### config.mk
export PLATFORM = ihp-sg13g2
export DESIGN_NAME = ov_capture
export DESIGN_NICKNAME = d
export VERILOG_FILES = /design/src/rtl/ov_pkg.sv /design/src/rtl/ov_vsync_filter.sv /design/src/rtl/ov_capture.sv
export SDC_FILE = /design/constraint.sdc
export NUM_CORES = 1
export LEC_CHECK = 0
export BUFFER_PORTS_ARGS = -buffer_cell sg13g2_buf_1
export CORE_MARGIN = 22
export CORE_UTILIZATION = 35
export DETAILED_ROUTE_END_ITERATION = 12
export PLACE_DENSITY_LB_ADDON = 0.08
export SLEW_MARGIN = 10
export SYNTH_ARGS = -nofsm -noshare
export SYNTH_HDL_FRONTEND = slang
export SYNTH_SLANG_ARGS = --single-unit
### constraint.sdc
create_clock -name clk_24MHz -period 1.8 [get_ports clk_24MHz]
set_input_delay 0.09 -clock clk_24MHz [delete_from_list [all_inputs] [get_ports clk_24MHz]]
set_output_delay 0.09 -clock clk_24MHz [all_outputs]
set_load 0.005 [all_outputs]
### src/rtl/ov_pkg.sv
// Shared types and default timing for the OV camera frame-capture controller.
package ov_pkg;

   typedef enum logic [2:0] {
      S_IDLE  = 3'd0,
      S_SYNC  = 3'd1,
      S_WRST  = 3'd2,
      S_CAPT  = 3'd3,
      S_HAND  = 3'd4,
      S_DRAIN = 3'd5
   } ov_state_e;

   localparam int OV_WRST_CYCLES_DEF   = 8;
   localparam int OV_VS_MIN_CYCLES_DEF = 24;

endpackage

### src/rtl/ov_vsync_filter.sv
// VSYNC conditioning: 2-FF synchronizer, persistence filter and rising-edge detect.
module ov_vsync_filter
   import ov_pkg::*;
#(
   parameter int VS_MIN_CYCLES = OV_VS_MIN_CYCLES_DEF
) (
   input  logic clk_24MHz,
   input  logic rst,
   input  logic vsync,
   output logic vs_level,
   output logic vs_edge
);

   localparam int              CW    = $clog2(VS_MIN_CYCLES + 1);
   localparam logic [CW-1:0]   LP_TC = CW'(VS_MIN_CYCLES - 1);

   logic          r_sync0;
   logic          r_sync1;
   logic          r_level;
   logic          r_level_d;
   logic [CW-1:0] r_cnt;

   // r_cnt counts consecutive samples disagreeing with r_level; the
   // VS_MIN_CYCLES-th such sample flips the level.
   always_ff @(posedge clk_24MHz or posedge rst) begin
      if (rst) begin
         r_sync0   <= 1'b0;
         r_sync1   <= 1'b0;
         r_level   <= 1'b0;
         r_level_d <= 1'b0;
         r_cnt     <= '0;
      end else begin
         r_sync0   <= vsync;
         r_sync1   <= r_sync0;
         r_level_d <= r_level;
         if (r_sync1 == r_level) begin
            r_cnt <= '0;
         end else if (r_cnt == LP_TC) begin
            r_level <= ~r_level;
            r_cnt   <= '0;
         end else begin
            r_cnt <= r_cnt + CW'(1);
         end
      end
   end

   assign vs_level = r_level;
   assign vs_edge  = r_level & ~r_level_d;

endmodule

### src/rtl/ov_capture.sv
// Frame-capture sequencer between an OV camera and its frame FIFO.
// All FIFO-facing outputs are flops decoded from the next state.
//
//   state   | meaning
//   S_IDLE  | camera not configured or reader busy; FIFO untouched
//   S_SYNC  | armed, waiting for a frame boundary
//   S_WRST  | FIFO write pointer held in reset for WRST_CYCLES clocks
//   S_CAPT  | writing pixels until the next frame boundary
//   S_HAND  | frame complete, waiting for reader to start draining
//   S_DRAIN | reader draining, waiting for it to go idle
module ov_capture
   import ov_pkg::*;
#(
   parameter int WRST_CYCLES   = OV_WRST_CYCLES_DEF,
   parameter int VS_MIN_CYCLES = OV_VS_MIN_CYCLES_DEF
) (
   input  logic       clk_24MHz,
   input  logic       rst,
   input  logic       initialized,
   input  logic       vsync,
   input  logic       frame_read,
   output logic       wen,
   output logic       wrst,
   output logic       new_frame,
   output logic [7:0] frame_cnt,
   output logic [7:0] drop_cnt
);

   localparam int            WW           = $clog2(WRST_CYCLES + 1);
   localparam logic [WW-1:0] LP_WRST_LOAD = WW'(WRST_CYCLES - 1);

   ov_state_e     r_state;
   ov_state_e     w_state_nxt;
   logic [WW-1:0] r_wrst_cnt;
   logic [WW-1:0] w_wrst_cnt_nxt;
   logic [7:0]    r_frame_cnt;
   logic [7:0]    w_frame_cnt_nxt;
   logic [7:0]    r_drop_cnt;
   logic [7:0]    w_drop_cnt_nxt;
   logic          r_wen;
   logic          r_wrst;
   logic          r_new_frame;
   logic          w_vs_level;
   logic          w_vs_edge;
   logic          w_frame_edge;

   ov_vsync_filter #(
      .VS_MIN_CYCLES (VS_MIN_CYCLES)
   ) u_vsync_filter (
      .clk_24MHz (clk_24MHz),
      .rst       (rst),
      .vsync     (vsync),
      .vs_level  (w_vs_level),
      .vs_edge   (w_vs_edge)
   );

   assign w_frame_edge = w_vs_edge & w_vs_level;

   always_comb begin
      w_state_nxt     = r_state;
      w_wrst_cnt_nxt  = r_wrst_cnt;
      w_frame_cnt_nxt = r_frame_cnt;
      w_drop_cnt_nxt  = r_drop_cnt;
      if (!initialized) begin
         w_state_nxt = S_IDLE;
      end else begin
         case (r_state)
            S_IDLE: begin
               if (frame_read) w_state_nxt = S_SYNC;
            end
            S_SYNC: begin
               if (w_frame_edge) begin
                  w_state_nxt    = S_WRST;
                  w_wrst_cnt_nxt = LP_WRST_LOAD;
               end
            end
            S_WRST: begin
               if (r_wrst_cnt == '0) w_state_nxt = S_CAPT;
               else                  w_wrst_cnt_nxt = r_wrst_cnt - WW'(1);
            end
            S_CAPT: begin
               if (w_frame_edge) begin
                  w_state_nxt     = S_HAND;
                  w_frame_cnt_nxt = r_frame_cnt + 8'd1;
               end
            end
            S_HAND: begin
               if (w_frame_edge && r_drop_cnt != 8'hFF) w_drop_cnt_nxt = r_drop_cnt + 8'd1;
               if (!frame_read) w_state_nxt = S_DRAIN;
            end
            S_DRAIN: begin
               if (w_frame_edge && r_drop_cnt != 8'hFF) w_drop_cnt_nxt = r_drop_cnt + 8'd1;
               if (frame_read) w_state_nxt = S_SYNC;
            end
            default: w_state_nxt = S_IDLE;
         endcase
      end
   end

   always_ff @(posedge clk_24MHz or posedge rst) begin
      if (rst) begin
         r_state     <= S_IDLE;
         r_wrst_cnt  <= '0;
         r_frame_cnt <= 8'd0;
         r_drop_cnt  <= 8'd0;
         r_wen       <= 1'b0;
         r_wrst      <= 1'b1;
         r_new_frame <= 1'b0;
      end else begin
         r_state     <= w_state_nxt;
         r_wrst_cnt  <= w_wrst_cnt_nxt;
         r_frame_cnt <= w_frame_cnt_nxt;
         r_drop_cnt  <= w_drop_cnt_nxt;
         r_wen       <= (w_state_nxt == S_CAPT);
         r_wrst      <= (w_state_nxt != S_WRST);
         r_new_frame <= (w_state_nxt == S_HAND);
      end
   end

   assign wen       = r_wen;
   assign wrst      = r_wrst;
   assign new_frame = r_new_frame;
   assign frame_cnt = r_frame_cnt;
   assign drop_cnt  = r_drop_cnt;

endmodule

== After elaboration in Yosys (flattened, before gate mapping) ==
Index checks and enable logic that the tools add are counted.
Cells by class
  multiplexer cells: 12
  add/subtract/negate cells: 4
  bitwise gates (word level): 5
  equality and inequality tests: 13
  reductions and logical operators: 10
Operators by type and width (count)
  $mux W3: 6
  $add A8 B1 Y8 const B: 2
  $pmux W3 S5: 1
  $mux W5: 2
  $eq A3 B2 Y1 const B: 3
  $eq A3 B3 Y1 const B: 3
  $mux W4: 2
  $ne A8 B8 Y1 const B: 1
  $pmux W4 S2: 1
  $reduce_and A3 Y1: 2
  $add A5 B1 Y5 const B: 1
  $eq A5 B5 Y1 const B: 1
  $logic_not A4 Y1: 1
  $ne A2 B2 Y1 const B: 2
  $reduce_and A4 Y1: 1
  $reduce_or A2 Y1: 2
  $sub A4 B1 Y4 const B: 1
  $eq A3 B1 Y1 const B: 1
  $logic_not A3 Y1: 1
  $ne A3 B2 Y1 const B: 1
  $not A1 Y1: 3
  $and A1 B1 Y1: 2
  $reduce_and A2 Y1: 1
  $reduce_bool A2 Y1: 1
  2 further kinds: 2
Word-level totals
  logic and storage cells: 56
  register bits after elaboration: 35
  output and inout bits: 19
  input port bits: 5

== Logic depth before layout (Yosys ltp) ==
Gate-level depths: netlist (run 1).
  depth after elaboration: 7
  gate-level depth with buffers: 5
  gate-level depth less buffers: 4

== By module ==
Synthesis (run 1) repeated with hierarchy kept, for this count alone.
Second synthesis, totals
  cells, all modules: 150
  area, all modules: 2868.5 um^2
By module, submodules not included
  ov_capture: cells an instance 122, area an instance 2224.4 um^2, seq. area each 1273.7 um^2, times used 1
  ov_vsync_filter: cells an instance 28, area an instance 644.1 um^2, seq. area each 440.9 um^2, times used 1

== Worst setup path after synthesis (run 1) ==
Ideal clock, no wire load.
  kind: reg-to-reg
  from: register u_vsync_filter.r_level, in the netlist u_vsync_filter.vs_level
  to: register r_drop_cnt[5], in the netlist drop_cnt[5]
  required time: 1678 ps
  arrival: 939 ps
  stages on the path, launching flop included: 5
  path buffers: 0
  setup slack: 739 ps
  clock period less this slack: 1061 ps
  library setup time: 122 ps
  cells stage by stage: dfrbpq_1 > nand3b_1 > nor4_2 > nor2b_1 > mux2_1
Between the ends
  word-level cells in the longest chain between the ends: 4
Ends and longest elaborated chain
  start, declared: line ov_vsync_filter.sv:19  | logic r_level;
  start signal, assigned: line ov_vsync_filter.sv:39  | r_level <= ~r_level;
  $and A1 B1 Y1: line ov_vsync_filter.sv:48  | assign vs_edge = r_level & ~r_level_d;
  $and A1 B1 Y1 *: line ov_capture.sv:57  | assign w_frame_edge = w_vs_edge & w_vs_level;
  $logic_and A1 B1 Y1 *: line ov_capture.sv:88, ov_capture.sv:92
  $reduce_and A3 Y1 (no source line) *
  end signal, assigned: line ov_capture.sv:113  | r_drop_cnt <= w_drop_cnt_nxt;
  end, declared: line ov_capture.sv:38  | logic [7:0] r_drop_cnt;
Mark *: on every way between the ends. The rest lies on a longest branch, timed or not.
A chain may end at the register's enable or synchronous reset.

== Worst setup path after layout (run 1) ==
  from: register u_vsync_filter.r_level, in the netlist u_vsync_filter.vs_level
  to: register r_frame_cnt[7], in the netlist frame_cnt[7]
Between the ends
  word-level cells in the longest chain between the ends: 3
Ends and longest elaborated chain
  $and A1 B1 Y1: line ov_vsync_filter.sv:48
  $and A1 B1 Y1 *: line ov_capture.sv:57
  $reduce_and A3 Y1 (no source line) *
  end signal, assigned: line ov_capture.sv:112  | r_frame_cnt <= w_frame_cnt_nxt;
  end, declared: line ov_capture.sv:36  | logic [7:0] r_frame_cnt;
Marked as above.

==> results of run 1 <==
final timing paths:
| kind | startpoint | to | cells past startpoint |
|---|---|---|---|
| setup / recovery | u_vsync_filter.vs_level$_DFFE_PP0P_ | frame_cnt[7]$_DFFE_PP0P_ | 4 |
| hold / removal | initialized | r_state[0]$_DFF_PP0_ | 2 |
| setup reg to reg | u_vsync_filter.vs_level$_DFFE_PP0P_ | frame_cnt[7]$_DFFE_PP0P_ | 4 |
| hold reg to reg | u_vsync_filter.r_sync0$_DFF_PP0_ | u_vsync_filter.r_sync1$_DFF_PP0_ | 0 |
| max in group asynchronous | rst | frame_cnt[3]$_DFFE_PP0P_ | 3 |
| min in group asynchronous | rst | u_vsync_filter.r_cnt[3]$_DFF_PP0_ | 2 |
final cells by class:
type / count / area (sq um) / area share (%)
Clock buffer: 9 / 131 / 4.03
Clock inverter: 5 / 27.2 / 0.840
Inverter: 11 / 59.9 / 1.85
Multi-Input combinational cell: 107 / 1100 / 33.8
Sequential cell: 35 / 1710 / 52.9
Timing Repair Buffer: 28 / 212 / 6.55
per-stage QoR:
stage / util [%] / instance area (sq um) / setup slack [ns] / power, W / hold slack [ns]
after floorplan: - / 2880 / 0.739 / 0.00109 / 0.122
after global placement: 39.1 / 3070 / 0.612 / 0.00110 / 0.174
after detailed placement: 39.1 / 3070 / 0.582 / 0.00110 / 0.175
after CTS: 41.3 / 3240 / 0.568 / 0.00148 / 0.0896
after global routing: 41.3 / 3240 / 0.466 / 0.00152 / 0.0962
final: 41.3 / 3240 / 0.592 / 0.00147 / 0.103
synthesized netlist by cell type:
master     n
nor4_2     1
buf_1      1
nand2b_1   6
mux2_2     1
and2_1     6
nand3b_1   3
nor2_1    15
a21oi_1   10
mux2_1     4
dfrbpq_1  35
o21ai_1    7
a21o_1     3
nor3_1     9
or3_1      1
a221oi_1   1
xor2_1     4
and4_1     1
xnor2_1    8
nand4_1    2
nand2_1   12
or4_1      1
nor4_1     2
nand3_1    7
nor2b_1    3
inv_1     11
kinds of logic after synthesis:
| kind of cell | share of synthesized area, % |
|---|---|
| AO/OA/AOI/OAI | 7.19 |
| XOR/XNOR | 6.05 |
| buffers and inverters | 2.33 |
| flip-flops | 59.6 |
| multiplexers | 3.22 |
| AND/OR/NAND/NOR | 21.6 |
flip-flops by register name (all words and copies together) (netlist names):
register / cells
u_vsync_filter.r_level_d: 1
r_state: 3
drop_cnt: 8
u_vsync_filter.r_cnt: 5
u_vsync_filter.vs_level: 1
u_vsync_filter.r_sync1: 1
u_vsync_filter.r_sync0: 1
r_wrst_cnt: 4
frame_cnt: 8
wen: 1
new_frame: 1
wrst: 1
timing repair:
| item | in CTS | in global routing |
|---|---|---|
| hold endpoints to repair | 1 | 0 |
| hold buffers | 1 | 0 |
| setup buffers | 0 | 0 |
routing by layer:
metal / up-vias / wire (um) / track usage, %
Metal1: 630 / - / -
Metal2: 499 / 2280 / 9.47
Metal3: 6 / 2110 / 6.28
Metal4: 0 / 43 / 0
Metal5: - / 0 / 0
worst max-delay path: cells and delay by family (launching register included):
kind	cells	cell delay, ns
xor+xnor	1	0.11
simple gates	3	0.75
flops	1	0.23
power groups by stage:
stage               registers, W   logic, W  clock network [W]
CTS                      0.00106  0.0000314           0.000394
global route             0.00106  0.0000354           0.000423
global placement         0.00107  0.0000293                  0
detailed placement       0.00107  0.0000298                  0
finish                   0.00106  0.0000306           0.000377
floorplan                0.00107  0.0000195                  0
==> results.toml, run 1 <==
[power_and_ir_drop]
seqPwrFrac_pct = 72.2
power_switching_w = 0.000211
peakVddDrop_mv = 1.69
combPwrFrac_pct = 2.1
p_per_area_nw_per_um2 = 453
clkPwrFrac_pct = 25.7
netSwitchingFraction_pct = 14.4
p_leak_nw = 293
p_int_w = 0.00126

[drt]
vias = 1135
routed_via_density = 5.82
route.detailed.drc = 0
drt_iter0_markers = 31
wl_per_cell_um = 22.8
antenna_left = 0
totalWireLength_um = 4440
firstDrtPassIters = 4

[sta]
clock_skew_ns = 0.00353
tns_ns = 0
fin_crit_sh_pct = 67.1
drv_fanout = 0
worst-slew-pin-transition_ns = 0.297
relSlewSlack_pct = 88.2
drv_slew = 0
rsz0062_at_grt = "no"
post-route-min-period_ns = 1.21
hold_viol_final = 0
fmax_mhz = 828
setup_viol = 0

[global_route]
grtUsageTotal_pct = 3.84
grt_pass1_vias = 1188
globalRouteOverflowTotal = 0
grt_max_degree = 9
grt_pass1_wl_um = 7490
antenna_found_initial = 0

[layout]
insertedDiodeCount = 0
stdcell_count = 195
synthToLayoutAreaGrowth_pct = 12.6
fillerInstances = 517
final_cell_mix = "dfrbpq_1, buf_1, inv_1"
nNetsFinal = 197
mostFrequentLayoutCell = "dfrbpq_1"
drive_gt1_share_pct = 5.64

[cts]
cts.sinks = 35
cts_tree = "done"
cts_resized = 0
clkSlewWorstSetupHoldPaths_ns = 0.04
htree_levels = 3
clock-root-buffer = "buf_4"
cts_buffer_depth = 2
clkLatencyLatePin_ns = 0.22
numCtsBuffers = 9

[yosys]
ys_seq_elements = 35
synthCells = 154
ys_seq_area_share_pct = 59.6
ys_top_cells_by_area = "dfrbpq_1, xnor2_1, nor2_1"
synth.distinct_cells = 25
yosysWarningCount = 1
synth_area_per_cell_sq_um = 18.7
synth.top_cell.area_share_pct = 59.6
syn_area_sq_um = 2880
synth.largest_area_cell = "dfrbpq_1"
synth_nets = 159

[outcome]
status = "completed"

[setup_path]
critPathMaxFanout = 7
cp-end-kind = "flop"
path_cells = "nand3b_1 -> nor4_1 -> nand3_1 -> xnor2_1"
start_kind = "flop"
worst-setup-path-type = "reg -> reg"
rrSetupSlack_ns = 0.59
slowest_stage = "nor4_1"
slowest_delay_ns = 0.33
arrival_ns = 1.31
required_ns = 1.90

[placement]
dp_hpwl_um = 3360
place_congestion = 0.498
port_buffers = 23
placed_cells = 180

[floorplanning]
start_util_pct = 36.7
die_area_sq_um = 18100
ios = 24
die_h_um = 135
die_x_um = 135
fp.coreArea_sq_um = 7850
nWellTaps = 0
rows = 23

[flow_run]
drv_cap = 0

[hold_path]
min_path_type = "in -> reg"
(Power assumes the default switching activity.)
==> run 2, diff against run 1 <==
- clock period: 1.8 -> 1.2 ns (I/O delays scaled with it)
==> run 2 against run 1 <==
  * Combinational power rose by 66%
  * Highest routed layer unchanged
  * Clock-buffer cell count unchanged
  * Final cell count up 4.6%
  * Die area stayed put
  * Hold slack worse by 0.024 ns
  * Critical endpoint unchanged
==> results.toml, run 2 (synthesis gave the netlist of run 1 again) <==
[outcome]
status = "completed"

[flow_run]
drv_cap = 0

[floorplanning]
fp.coreArea_sq_um = 7850
start_util_pct = 36.7
die_area_sq_um = 18100
ios = 24
die_x_um = 135
rows = 23
die_h_um = 135
nWellTaps = 0

[layout]
nNetsFinal = 206
stdcell_count = 204
synthToLayoutAreaGrowth_pct = 14.9
fillerInstances = 466
multi_input_area_sq_um = 1100
final_cell_mix = "dfrbpq_1, buf_1, inv_1"
postLayoutCellArea_sq_um = 3310
insertedDiodeCount = 0
register_area_sq_um = 1710
drive_gt1_share_pct = 5.88

[cts]
cts_setup_buffers = 0
clkLatencyLatePin_ns = 0.22
cts.sinks = 35
clkSlewWorstSetupHoldPaths_ns = 0.04
htree_levels = 3
cts_buffer_depth = 2
cts_tree = "done"
numCtsBuffers = 9
cts_resized = 0
cts-hold-fix-buffers = 1
clock-root-buffer = "buf_4"

[global_route]
grt_pass1_vias = 1208
grtUsageTotal_pct = 3.88
antenna_found_initial = 0
grt_max_degree = 9
globalRouteOverflowTotal = 0
grt_pass1_wl_um = 7350

[drt]
drt_iter0_markers = 43
routed_via_density = 5.79
route.detailed.drc = 0
antenna_left = 0
vias = 1181
firstDrtPassIters = 4
totalWireLength_um = 4730
wl_per_cell_um = 23.2

[setup_path]
start_kind = "flop"
path_cells = "nand2b_1 -> nor4_1 -> nand3_1 -> xnor2_1"
slowest_delay_ns = 0.30
cp-end-kind = "flop"
r2r_start = "r_state[1]$_DFF_PP0_"
arrival_ns = 1.17
slowest_stage = "nor4_1"
rrSetupSlack_ns = 0.14
required_ns = 1.30
startpoint = "r_state[1]$_DFF_PP0_"
reg2reg_depth = 4
critPathMaxFanout = 7
worst-setup-path-type = "reg -> reg"
endpoint = "frame_cnt[7]$_DFFE_PP0P_"
reg2reg_to = "frame_cnt[7]$_DFFE_PP0P_"

[sta]
fin_crit_sh_pct = 88.7
tns_ns = 0
relSlewSlack_pct = 88.2
rsz0062_at_grt = "no"
clock_skew_ns = 0.00569
fmax_mhz = 939
worst-slew-pin-transition_ns = 0.297
drv_slew = 0
hold_viol_final = 0
post-route-min-period_ns = 1.06
worst_hold_slack_ns = 0.0791
setup_viol = 0
drv_fanout = 0

[power_and_ir_drop]
seqPwrFrac_pct = 72.3
p_leak_nw = 299
combPwrFrac_pct = 2.3
netSwitchingFraction_pct = 14.2
clkPwrFrac_pct = 25.4
p_int_w = 0.00188
p_per_area_nw_per_um2 = 664
peakVddDrop_mv = 3.76
power_switching_w = 0.000312

[placement]
place_congestion = 0.493
place_area_sq_um = 3130
port_buffers = 23
dp_hpwl_um = 3670
placed_cells = 189

[hold_path]
min_path_type = "in -> reg"
[run 2: cell types whose count changed in the layout (fill, tap and decap cells not counted), sizes merged]
cell / change
buf: +9
[run 2: worst min-delay path by stage]
stage	start	end	slack [ns]	cells after the start
final	initialized	r_state[0]$_DFF_PP0_	0.08	2
after global routing	initialized	r_state[0]$_DFF_PP0_	0.08	2
after CTS	initialized	r_state[0]$_DFF_PP0_	0.08	2
after detailed placement	vsync	u_vsync_filter.r_sync0$_DFF_PP0_	0.15	1
after global placement	vsync	u_vsync_filter.r_sync0$_DFF_PP0_	0.14	1
after floorplan	vsync	u_vsync_filter.r_sync0$_DFF_PP0_	0.09	0
[run 2: power groups by stage]
stage	sequential [W]	combinational, W	clock [W]
2_1_floorplan	0.00161	0.0000293	0
3_3_place_gp	0.00161	0.0000480	0
3_5_place_dp	0.00161	0.0000492	0
4_1_cts	0.00159	0.0000519	0.000576
5_1_grt	0.00159	0.0000571	0.000619
6_report	0.00159	0.0000507	0.000559
[run 2: per-layer routing]
| metal | part of all wire (%) | track usage (%) | wire, um | vias up |
|---|---|---|---|---|
| Metal4 | 0.59 | 0 | 28 | 0 |
| Metal1 | - | - | - | 650 |
| Metal3 | 45 | 6.36 | 2150 | 6 |
| Metal2 | 54 | 9.55 | 2550 | 525 |
| Metal5 | 0 | 0 | 0 | - |
[run 2: final cells by class]
class                      count  share of cell area [%]
clock inverter                 5                   0.823
inverter                      11                    1.81
multi-input combinational    107                    33.1
sequential                    35                    51.8
clock buffer                   9                    3.95
timing repair buffer          37                    8.45
[run 2: per-stage QoR]
| step | util [%] | setup WS, ns | total power (W) |
|---|---|---|---|
| after global placement | 39.9 | 0.143 | 0.00165 |
| final | 42.2 | 0.136 | 0.00220 |
| after global routing | 42.2 | 0.0318 | 0.00226 |
| after floorplan | - | 0.139 | 0.00164 |
| after detailed placement | 39.9 | 0.136 | 0.00166 |
| after CTS | 42.2 | 0.125 | 0.00222 |
[run 2: worst max-delay path: cells and delay by family (launching register included)]
| kind | cells | cell delay [ns] |
|---|---|---|
| simple gates | 3 | 0.59 |
| xor+xnor | 1 | 0.11 |
| flops | 1 | 0.24 |
